## config.mk

```make
export PLATFORM = asap7
export DESIGN_NAME = ahb_arbiter_core_flat
export DESIGN_NICKNAME = d
export VERILOG_FILES = /design/src/rtl/ahb_arbiter_core_if.sv /design/src/rtl/ahb_arbiter_core.sv /design/src/flat_wrapper.sv
export SDC_FILE = /design/constraint.sdc
export NUM_CORES = 1
export LEC_CHECK = 0
export BUFFER_PORTS_ARGS = -buffer_cell BUFx4_ASAP7_75t_R
export CAP_MARGIN = 20
export CORE_UTILIZATION = 51
export CORNER = BC
export DETAILED_ROUTE_END_ITERATION = 16
export HOLD_SLACK_MARGIN = 12.0
export PLACE_DENSITY = 0.79
export SKIP_LAST_GASP = 1
export SLEW_MARGIN = 40
export SYNTH_ARGS = -nofsm -noshare
export SYNTH_HDL_FRONTEND = slang
export SYNTH_SLANG_ARGS = --single-unit
```

## constraint.sdc

```tcl
# times in ps, capacitances in fF
create_clock -name hclk -period 230 [get_ports hclk]
set_input_delay 23 -clock hclk [delete_from_list [all_inputs] [get_ports hclk]]
set_output_delay 23 -clock hclk [all_outputs]
set_load 2 [all_outputs]
```

## src/rtl/ahb_arbiter_core_if.sv

```systemverilog
// Request/grant bus between AHB masters and the arbiter core.
// The master modport is the requester side; the slave modport is the arbiter side.
interface ahb_arbiter_core_if #(
    parameter int NUM_MASTERS = 4
);
    logic [NUM_MASTERS-1:0] hbusreq;
    logic [NUM_MASTERS-1:0] hlock;
    logic [1:0]             htrans;
    logic [2:0]             hburst;
    logic                   hready;
    logic [NUM_MASTERS-1:0] hgrant;
    logic [3:0]             hmaster;
    logic                   hmastlock;

    modport master (
        output hbusreq, hlock, htrans, hburst, hready,
        input  hgrant, hmaster, hmastlock
    );

    modport slave (
        input  hbusreq, hlock, htrans, hburst, hready,
        output hgrant, hmaster, hmastlock
    );
endinterface

```

## src/rtl/ahb_arbiter_core.sv

```systemverilog
// AHB arbiter: one-hot grant with lock/burst hold and default-master parking.
// Define AHB_ARB_ROUND_ROBIN_EN for round-robin arbitration instead of fixed priority.
module ahb_arbiter_core #(
    parameter int NUM_MASTERS    = 4,
    parameter int DEFAULT_MASTER = NUM_MASTERS - 1
) (
    input  logic                hclk,
    input  logic                hreset,
    ahb_arbiter_core_if.slave   bus
);

    typedef enum logic [1:0] {
        FREE   = 2'd0,
        BURST  = 2'd1,
        LOCKED = 2'd2
    } arb_state_e;

    localparam logic [NUM_MASTERS-1:0] DEFAULT_GRANT = NUM_MASTERS'(1) << DEFAULT_MASTER;
    localparam logic [3:0]             DEFAULT_IDX   = 4'(DEFAULT_MASTER);

    logic [NUM_MASTERS-1:0] hgrant_q, hgrant_d;
    logic [3:0]             hmaster_q, hmaster_d;
    logic                   hmastlock_q, hmastlock_d;
    logic [3:0]             beats_left_q, beats_left_d;
    logic [3:0]             grant_idx;
    logic                   owner_lock, owner_req;
    arb_state_e             state_d;
    logic [NUM_MASTERS-1:0] winner;

    function automatic logic [3:0] onehot_to_idx(input logic [NUM_MASTERS-1:0] oh);
        logic [3:0] idx;
        idx = '0;
        for (int i = 0; i < NUM_MASTERS; i++) begin
            if (oh[i]) idx = 4'(i);
        end
        return idx;
    endfunction

    function automatic logic [3:0] burst_last_beat(input logic [2:0] burst);
        case (burst)
            3'b010, 3'b011: return 4'd3;
            3'b100, 3'b101: return 4'd7;
            3'b110, 3'b111: return 4'd15;
            default:        return 4'd0;
        endcase
    endfunction

`ifdef AHB_ARB_ROUND_ROBIN_EN
    logic [3:0] rr_ptr_q, rr_ptr_d;

    // Winner is the requester closest after the pointer, wrapping around.
    function automatic logic [NUM_MASTERS-1:0] pick(input logic [NUM_MASTERS-1:0] req,
                                                    input logic [3:0]             ptr);
        logic [NUM_MASTERS-1:0] res;
        int best, dist;
        res  = '0;
        best = NUM_MASTERS;
        for (int i = 0; i < NUM_MASTERS; i++) begin
            dist = (i - int'(ptr) - 1 + 2 * NUM_MASTERS) % NUM_MASTERS;
            if (req[i] && dist < best) begin
                best = dist;
                res  = NUM_MASTERS'(1) << i;
            end
        end
        return res;
    endfunction

    assign winner = pick(bus.hbusreq, rr_ptr_q);
`else
    function automatic logic [NUM_MASTERS-1:0] pick(input logic [NUM_MASTERS-1:0] req);
        logic [NUM_MASTERS-1:0] res;
        res = '0;
        for (int i = NUM_MASTERS - 1; i >= 0; i--) begin
            if (req[i]) res = NUM_MASTERS'(1) << i;
        end
        return res;
    endfunction

    assign winner = pick(bus.hbusreq);
`endif

    assign grant_idx  = onehot_to_idx(hgrant_q);
    assign owner_lock = |(bus.hlock & hgrant_q);
    assign owner_req  = |(bus.hbusreq & hgrant_q);

    always_comb begin
        beats_left_d = beats_left_q;
        case (bus.htrans)
            2'b00:   beats_left_d = '0;
            2'b10:   beats_left_d = burst_last_beat(bus.hburst);
            2'b11:   if (beats_left_q != 4'd0) beats_left_d = beats_left_q - 4'd1;
            default: beats_left_d = beats_left_q;
        endcase

        // Decision uses the post-update beat count, so the grant moves on the
        // penultimate beat and the next owner's address phase follows the last.
        if (owner_lock && owner_req)      state_d = LOCKED;
        else if (beats_left_d > 4'd1)     state_d = BURST;
        else                              state_d = FREE;

        hmaster_d   = grant_idx;
        hmastlock_d = owner_lock;
        hgrant_d    = hgrant_q;
        if (state_d == FREE) begin
            hgrant_d = (bus.hbusreq == '0) ? DEFAULT_GRANT : winner;
        end
    end

`ifdef AHB_ARB_ROUND_ROBIN_EN
    always_comb begin
        rr_ptr_d = rr_ptr_q;
        if (state_d == FREE && bus.hbusreq != '0) rr_ptr_d = onehot_to_idx(winner);
    end
`endif

    always_ff @(posedge hclk) begin
        if (hreset) begin
            hgrant_q     <= DEFAULT_GRANT;
            hmaster_q    <= DEFAULT_IDX;
            hmastlock_q  <= 1'b0;
            beats_left_q <= '0;
`ifdef AHB_ARB_ROUND_ROBIN_EN
            rr_ptr_q     <= DEFAULT_IDX;
`endif
        end else if (bus.hready) begin
            hgrant_q     <= hgrant_d;
            hmaster_q    <= hmaster_d;
            hmastlock_q  <= hmastlock_d;
            beats_left_q <= beats_left_d;
`ifdef AHB_ARB_ROUND_ROBIN_EN
            rr_ptr_q     <= rr_ptr_d;
`endif
        end
    end

    assign bus.hgrant    = hgrant_q;
    assign bus.hmaster   = hmaster_q;
    assign bus.hmastlock = hmastlock_q;

endmodule

```

## src/flat_wrapper.sv

```systemverilog
// flat-port wrapper written by rule: the top's interface ports become plain ports
module ahb_arbiter_core_flat 
#(
    parameter int NUM_MASTERS    = 4,
    parameter int DEFAULT_MASTER = NUM_MASTERS - 1
)
  (hclk, hreset, bus_hbusreq, bus_hlock, bus_htrans, bus_hburst, bus_hready, bus_hgrant, bus_hmaster, bus_hmastlock);
  ahb_arbiter_core_if #(.NUM_MASTERS(NUM_MASTERS)) bus_i ();
  input  logic hclk;
  input  logic hreset;
  input wire logic [$bits(bus_i.hbusreq)-1:0] bus_hbusreq;
  input wire logic [$bits(bus_i.hlock)-1:0] bus_hlock;
  input wire logic [$bits(bus_i.htrans)-1:0] bus_htrans;
  input wire logic [$bits(bus_i.hburst)-1:0] bus_hburst;
  input wire logic [$bits(bus_i.hready)-1:0] bus_hready;
  output wire logic [$bits(bus_i.hgrant)-1:0] bus_hgrant;
  output wire logic [$bits(bus_i.hmaster)-1:0] bus_hmaster;
  output wire logic [$bits(bus_i.hmastlock)-1:0] bus_hmastlock;
  assign bus_i.hbusreq = bus_hbusreq;
  assign bus_i.hlock = bus_hlock;
  assign bus_i.htrans = bus_htrans;
  assign bus_i.hburst = bus_hburst;
  assign bus_i.hready = bus_hready;
  assign bus_hgrant = bus_i.hgrant;
  assign bus_hmaster = bus_i.hmaster;
  assign bus_hmastlock = bus_i.hmastlock;
  ahb_arbiter_core #(.NUM_MASTERS(NUM_MASTERS), .DEFAULT_MASTER(DEFAULT_MASTER)) u_core (.hclk(hclk), .hreset(hreset), .bus(bus_i));
endmodule
```

* Yosys cells after proc, flatten, opt, wreduce, memory -nomap -nowiden
Index checks and enable logic that the tools add are counted.
** Cells by class
- $add $sub $neg :: 1
- $lt $le $gt $ge :: 1
- Equal/unequal tests :: 8
- Mux-type cells :: 13
- Bitwise gates (word level) :: 2
- Reductions and logical operators :: 11
** Operators with widths (count)
- $mux W4 :: 6
- $pmux W4 S3 :: 2
- $eq A3 B3 Y1 const B :: 4
- $and A4 B4 Y4 :: 2
- $reduce_or A4 Y1 :: 2
- $eq A3 B2 Y1 const B :: 2
- $mux W2 :: 3
- $reduce_or A2 Y1 :: 3
- $eq A2 B2 Y1 const B :: 2
- $gt A4 B1 Y1 const B :: 1
- $logic_not A2 Y1 :: 2
- $logic_not A4 Y1 :: 1
- $reduce_bool A4 Y1 :: 1
- $sub A4 B1 Y4 const B :: 1
- $mux W1 :: 2
- $reduce_and A2 Y1 :: 1
- $logic_and A1 B1 Y1 :: 1
** Word-level totals
- Register bits after elaboration :: 13
- Bits of input ports :: 16
- Output and inout port bits :: 9
- Logic and storage cells :: 40

* Logic depth before layout (Yosys ltp)
Gate-level depths: netlist of the first run.
- Depth in word-level cells :: 9
- Mapped depth :: 7
- Gate-level depth less buffers :: 6

* Worst setup path before layout of the first run
No wires, ideal clock.
- Path kind :: register -> register
- Start :: reg u_core.beats_left_q[1]
- End :: reg u_core.hgrant_q[0], in the netlist u_core.bus.hgrant[0]
- Library setup time :: 15.0 ps
- Arrival time :: 176.1 ps
- Required time :: 215.0 ps
- Setup slack :: 38.9 ps
- Stages on the path, launching flop included :: 8
- Path buffers :: 1
- Clock period less this slack :: 191.1 ps
- Cells stage by stage :: DFFHQNx1 > BUFx6f > AND4x1 > OR3x1 > AND4x2 > AND5x2 > AND3x1 > AO21x2
** On the way
- Longest elaborated chain between the ends :: 8
- Elaborated cells between the ends (all ways) :: 9
- Classes of those cells :: add/sub: 1; order compare: 1; mux: 4; reduce/logical: 3
** Ends and longest elaborated chain
- from (decl) :: RTL line ahb_arbiter_core.sv:24 : logic [3:0] beats_left_q, beats_left_d;
- from (signal assigned) :: RTL line ahb_arbiter_core.sv:129 : beats_left_q <= beats_left_d;
- $sub A4 B1 Y4 or $reduce_bool A4 Y1 (tied branches) :: RTL line ahb_arbiter_core.sv:91 : 2'b11: if (beats_left_q != 4'd0) beats_left_d = beats_left_q - 4'd1;
- $mux W4 :: RTL line ahb_arbiter_core.sv:91
- $pmux W4 S3 * :: RTL line ahb_arbiter_core.sv:88 : case (bus.htrans)
- $gt A4 B1 Y1 * :: RTL line ahb_arbiter_core.sv:98 : else if (beats_left_d > 4'd1) state_d = BURST;
- $mux W1 * :: RTL line ahb_arbiter_core.sv:98
- $mux W2 * :: RTL line ahb_arbiter_core.sv:97 : if (owner_lock && owner_req) state_d = LOCKED;
- $logic_not A2 Y1 * :: RTL line ahb_arbiter_core.sv:104 : if (state_d == FREE) begin
- $reduce_and A2 Y1 (no source line) *
- to (signal assigned) :: RTL line ahb_arbiter_core.sv:126 : hgrant_q <= hgrant_d;
- to (decl) :: RTL line ahb_arbiter_core.sv:21 : logic [NUM_MASTERS-1:0] hgrant_q, hgrant_d;
Mark *: on every way between the ends. The rest lies on a longest branch, timed or not.
A chain may end at the register's enable or synchronous reset.

* Final worst setup path of the first run
- Start :: reg u_core.beats_left_q[0]
- End :: reg u_core.hgrant_q[0], in the netlist u_core.bus.hgrant[0]
Same word-level chain as after synthesis.

==> metrics, run 1 <==
outcome finished, final reports clean; DIE AREA 43.5 um^2; area taken by multi-input logic gates 6.31 um^2; vias per std cell 5.88; Post-CTS Setup Bufs 0; via count 865; area used by sequential logic in the layout 3.21 um^2; clk root buf BUFx2; worst rel slew slack 87.1%; number of maximum-capacitance constraint violations 0; Std-Cell Core Area 19.6 um^2; initial core utilization 55.1%; Worst Clk Skew 2.38 ps; flip-flop and latch count after synthesis 11; Hold WC Path Type in -> reg; critical path data required time 253 ps; Clock transition at path regs 16 ps; clock latency at the later pin of the worst-skew pair 30 ps; weighted congestion reported at the end of routability-driven placement 0.470; CTS Hold Buffers Added 2; wl on M2 74 um; kind of end point of the critical path register; CTS H-tree lvls 1; largest voltage drop on the vdd net 0.00565 V; Lkg Pwr 0.00880 uW; power density normalized to cell area 13600 nW/um^2; cell count after synthesis 91; number of gates resized after cts 0; total number of nets in the final design 132; count of endpoints failing setup in the final report 0; pin count of the biggest net entering global routing 13; final critical-path required period 195 ps; total congestion overflow 0; First DRT Iteration DRCs 14; detailed-route DRC error count 0; number of clock buffers inserted by TritonCTS 3; CTS tree built; die width 6.60 um; via count of the first global-routing pass 842; number of max-slew violations in the final report 0; most common cell after layout, fill and taps aside BUFx4; sum of negative setup slack 0 ps; TritonCTS Sinks 11; hpwl dp 167 um; Synth warnings 1; aggregate routed wire length 204 um; syn avg cell area 0.119 um^2; global routing usage summed across all routing layers 6.36%; first-pass iteration count of the detailed router 2; commonest non-fill, non-tap cells in the layout BUFx4, INVx1, DFFHQNx1; y dimension of the die 6.60 um; register-to-register setup slack 35 ps; unique cell type count in the Yosys netlist 28; routed wl M4 22 um; antenna diode instance count 0; achievable clock frequency 5.13 GHz; wire length per cell 1.39 um; Site Rows 16; global-route wire length before repair 344 um; CTS max path bufs 2; layout overhead on the synthesized area 29.7%; length in cells of the worst reg-to-reg path 6; # IOs 25; largest driver fanout on the critical path 6; cell depth of the worst hold path 3; Worst Tran Pin Value 41.3 ps; CP arrival 218 ps; Detail Route M3 WL 97 um; total of buffers placed on input and output ports 21; crit path launch type register; kind of critical path reg -> reg; unrepaired setup endpoints after global routing no; share of the clock period used by the worst path 84.8%; number of nets with antenna violations after detailed routing 0; cell area after technology mapping 10.8 um^2; hold violation total from the final report 0; fill cell total of the finished layout 108; fraction of layout cells with a size suffix above 1 35.7%; Post-Route Utilization 71.4%; sequential share of the synthesized area 29.7%
## cell type report
type | instances | share of cell area (%)
inverters | 18 | 5.63
clock buffers | 4 | 2.08
multi-input cells | 56 | 45.1
tie cells | 2 | 0.625
flip-flops and latches | 11 | 22.9
well taps | 32 | 6.67
repair buffers | 24 | 17.0
## critical path, stage by stage, from the launching register on
cell and delay (ps):
DFFHQNx1 53, XOR2x2 30, OR3x1 12, AND4x2 31, AND5x2 31, AND3x1 19, AO21x2 12
## registers in the layout, summed over array words and instances, names as in the netlist
register              flops
u_core.bus.hgrant         4
u_core.bus.hmaster        2
u_core.beats_left_q       4
u_core.bus.hmastlock      1
## power by group
group / switching [uW] / total, uW / internal, uW
logic: 28.3 / 59.7 / 31.4
registers: 4.54 / 83.4 / 78.8
clock network: 24.2 / 47.3 / 23.1
total: 57.1 / 190 / 133
## cell usage after synthesis
library cell  instances  area [um^2]
AOI211x1              2        0.350
AO22x1                1        0.131
AND3x1                4        0.350
TIELOx1               1       0.0437
AO21x2                1        0.102
DFFHQNx1             11         3.21
OAI21x1               2        0.233
BUFx2                 4        0.292
OA211x2               1        0.117
OR3x4                 2        0.262
AO21x1                7        0.612
AOI22x1               4        0.583
NAND2x1               7        0.612
OA21x2                2        0.204
OR4x1                 2        0.204
AND4x1                2        0.204
NOR2x1                3        0.262
AND5x2                1        0.292
AO31x2                1        0.233
AOI221x1              1        0.204
AOI21x1               1        0.117
XOR2x2                1        0.160
AND4x2                2        0.233
BUFx6f                1        0.146
OR2x2                 1       0.0875
OR3x1                 7        0.612
INVx1                18        0.787
OA33x2                1        0.146
## kinds of logic after synthesis
logic type | share of synthesized area [%]
and+or+nand+nor | 28.9
AOI/OAI and AO/OA | 28.1
other | 0.405
xor gates and xnor gates | 1.49
buffers and inverters | 11.4
DFF | 29.7
## per-layer routing
layer | track usage [%] | part of all wire [%]
M4 | 4.26 | 11
M3 | 12.6 | 48
M2 | 12.2 | 36
M5 | 2.03 | 4.9
M6 | 0 | 0
M7 | 0 | 0
## per-stage QoR
step | instances | worst slack, ps | hold WS (ps) | total power [uW] | area (um^2)
floorplan | 92 | 38.9 | 29.8 | 127 | 10.8
global placement | 141 | 32.9 | 40.7 | 144 | 13.6
detailed placement | 141 | 33.0 | 40.7 | 145 | 13.6
CTS | 147 | 37.3 | 16.1 | 191 | 14.0
global route | 147 | 31.3 | 17.0 | 196 | 14.0
finish | 147 | 35.0 | 16.7 | 190 | 14.0
## final timing paths
check	startpoint	end
setup / recovery	u_core.beats_left_q[0]	u_core.bus.hgrant[0]
hold / removal	bus_hbusreq[0]	u_core.bus.hgrant[1]
setup reg to reg	u_core.beats_left_q[0]	u_core.bus.hgrant[0]
hold reg to reg	u_core.bus.hmastlock	u_core.bus.hmastlock
(Power assumes the default switching activity.)
==> inputs of run 2 (changes only) <==
--- a/config.mk
+++ b/config.mk
@@ -7,11 +7,11 @@
 export LEC_CHECK = 0
 export BUFFER_PORTS_ARGS = -buffer_cell BUFx4_ASAP7_75t_R
 export CAP_MARGIN = 20
-export CORE_UTILIZATION = 51
+export CORE_UTILIZATION = 46
 export CORNER = BC
 export DETAILED_ROUTE_END_ITERATION = 16
 export HOLD_SLACK_MARGIN = 12.0
-export PLACE_DENSITY = 0.79
+export PLACE_DENSITY = 0.76
 export SKIP_LAST_GASP = 1
 export SLEW_MARGIN = 40
 export SYNTH_ARGS = -nofsm -noshare
==> constraint.sdc (replaced) <==
# times in ps, capacitances in fF
create_clock -name hclk -period 179 [get_ports hclk]
set_input_delay 17.9 -clock hclk [delete_from_list [all_inputs] [get_ports hclk]]
set_output_delay 17.9 -clock hclk [all_outputs]
set_load 2 [all_outputs]
==> run 2 against run 1 <==
The run now ends with setup timing unresolved. Critical path depth rose by 1. Clock-buffer cell count did not move. Via count rose by 8.3%. Clock skew fell by 0.56 ps. First-iteration DRC count rose by 21%. Flip-flop and latch count did not move. Setup slack got worse by 41 ps. Power rose by 35%. Register-to-register slack got worse by 41 ps. Combinational power rose by 49%. Fmax rose by 5.3%. Final area rose by 9.3%. Largest power group unchanged.
==> metrics, run 2 (same netlist as run 1, synthesis figures left out) <==
outcome finished with violations; violated checks setup timing; total of buffers placed on input and output ports 21; stages on the worst setup path 7; clk root buf BUFx2; Hold WC Path Type in -> reg; hold violation total from the final report 0; fraction of layout cells with a size suffix above 1 44.1%; number of maximum-capacitance constraint violations 0; global-route wire length before repair 383 um; number of clock buffers inserted by TritonCTS 3; First DRT Iteration DRCs 17; Std-Cell Core Area 22.1 um^2; unrepaired setup endpoints after global routing yes; CP Buf/Inv Count 2; register-to-register setup slack -6 ps; Top Metal Used M5; via count 937; crit path launch type register; clock latency at the later pin of the worst-skew pair 30 ps; count of endpoints failing setup in the final report 4; CTS H-tree lvls 1; R2R Path End u_core.bus.hgrant[0]; largest voltage drop on the vdd net 0.00824 V; wl on M2 82 um; initial core utilization 48.9%; kind of end point of the critical path register; detailed-route DRC error count 0; Worst Tran Pin Value 39.1 ps; Post-Layout Cell Count 161; worst path setup slack after routing -6.22 ps; total congestion overflow 0; critical path data required time 202 ps; via count of the first global-routing pass 935; length in cells of the worst reg-to-reg path 7; share of the clock period used by the worst path 103%; DIE AREA 46.8 um^2; final cell area excluding filler cells 15.3 um^2; fill cell total of the finished layout 119; vias per std cell 5.82; kind of critical path reg -> reg; total number of nets in the final design 144; antenna diode instance count 0; # IOs 25; worst rel slew slack 87.8%; Clock transition at path regs 16 ps; final critical-path required period 185 ps; Detail Route M3 WL 102 um; first-pass iteration count of the detailed router 4; critical path, cell by cell BUFx3 -> BUFx6f -> OR3x1 -> AND4x2 -> AND5x2 -> AND3x1 -> AO21x2; aggregate routed wire length 220 um; standard cell area after detailed placement 14.2 um^2; global routing usage summed across all routing layers 6.14%; Worst path top cell family by delay simple AND/OR/NAND/NOR gates; Max stage delay on crit path 47 ps; Lkg Pwr 0.0105 uW; wire length per cell 1.37 um; hpwl dp 174 um; most common cell after layout, fill and taps aside BUFx4; slowest stage cell, crit path DFFHQNx1; Site Rows 17; largest driver fanout on the critical path 4; CTS max path bufs 2; TritonCTS Sinks 11; CP arrival 208 ps; Worst R2R Start u_core.beats_left_q[1]; layout overhead on the synthesized area 41.8%; number of max-slew violations in the final report 0; achievable clock frequency 5.40 GHz; Critical path origin u_core.beats_left_q[1]; endpoint of the worst setup timing path u_core.bus.hgrant[0]; CTS tree built; weighted congestion reported at the end of routability-driven placement 0.488; die width 6.84 um; number of nets with antenna violations after detailed routing 0; pin count of the biggest net entering global routing 13; y dimension of the die 6.84 um; commonest non-fill, non-tap cells in the layout BUFx4, INVx1, DFFHQNx1; routed wl M4 25 um; dpl cells 150; Worst Clk Skew 1.81 ps; power density normalized to cell area 16800 nW/um^2
[run 2: cell types whose count changed in the layout (fill, tap and decap cells not counted), sizes merged]
cell	change
BUF	+12
[run 2: report_power, final]
group	internal, uW	total [uW]	switching (uW)
Sequential	102	107	5.15
Clock	29.6	60.9	31.3
Combinational	49.2	88.9	39.7
Total	180	257	76.1
[run 2: per-stage QoR]
stage                     hold WS, ps  total power (uW)  setup WS [ps]  utilization [%]  setup TNS, ps
final                            14.2               257          -6.22             69.3          -21.1
after global routing             13.8               264          -9.65             69.3          -36.2
after CTS                        13.8               254          -7.12             67.9          -22.6
after detailed placement         36.2               191          -11.6             64.5          -36.7
after global placement           36.4               191          -10.6             64.5          -32.4
after floorplan                  24.7               162          -9.01                -          -17.5
[run 2: area by class of cell]
cell class	instances	area (um^2)	area share, %
tie cells	2	0.0875	0.572
repair buffers	36	3.57	23.4
multi-input cells	56	6.31	41.3
clock buffers	4	0.292	1.91
inverters	18	0.802	5.24
flip-flops and latches	11	3.24	21.2
well taps	34	0.991	6.48
[run 2: how the worst min path moves through the flow]
| stage | start | endpoint | depth (start not counted) |
|---|---|---|---|
| final | bus_hready | u_core.beats_left_q[3] | 3 |
| after global routing | bus_hready | u_core.beats_left_q[3] | 3 |
| after CTS | bus_hready | u_core.beats_left_q[3] | 3 |
| after detailed placement | bus_hready | u_core.beats_left_q[3] | 2 |
| after global placement | bus_hready | u_core.beats_left_q[3] | 2 |
| after floorplan | bus_hbusreq[0] | u_core.bus.hgrant[1] | 2 |
[run 2: metal layers]
metal / up-vias / GRT usage (%)
M1: 384 / -
M2: 469 / 13.0
M3: 66 / 11.9
M4: 18 / 2.83
M5: 0 / 2.19
M6: 0 / 0
M7: - / 0
[run 2: what timing repair did]
action	in CTS	in global routing
setup buffers	1	2
pin swaps	4	11
gates resized for setup	2	2
endpoints found under the hold margin	7	0
setup endpoints to repair	4	4
hold buffers	4	0
[run 2: worst min-delay path, delay by kind of cell]
kind	cells	cell delay [ps]
buf+inv	2	29
compound gates	1	8
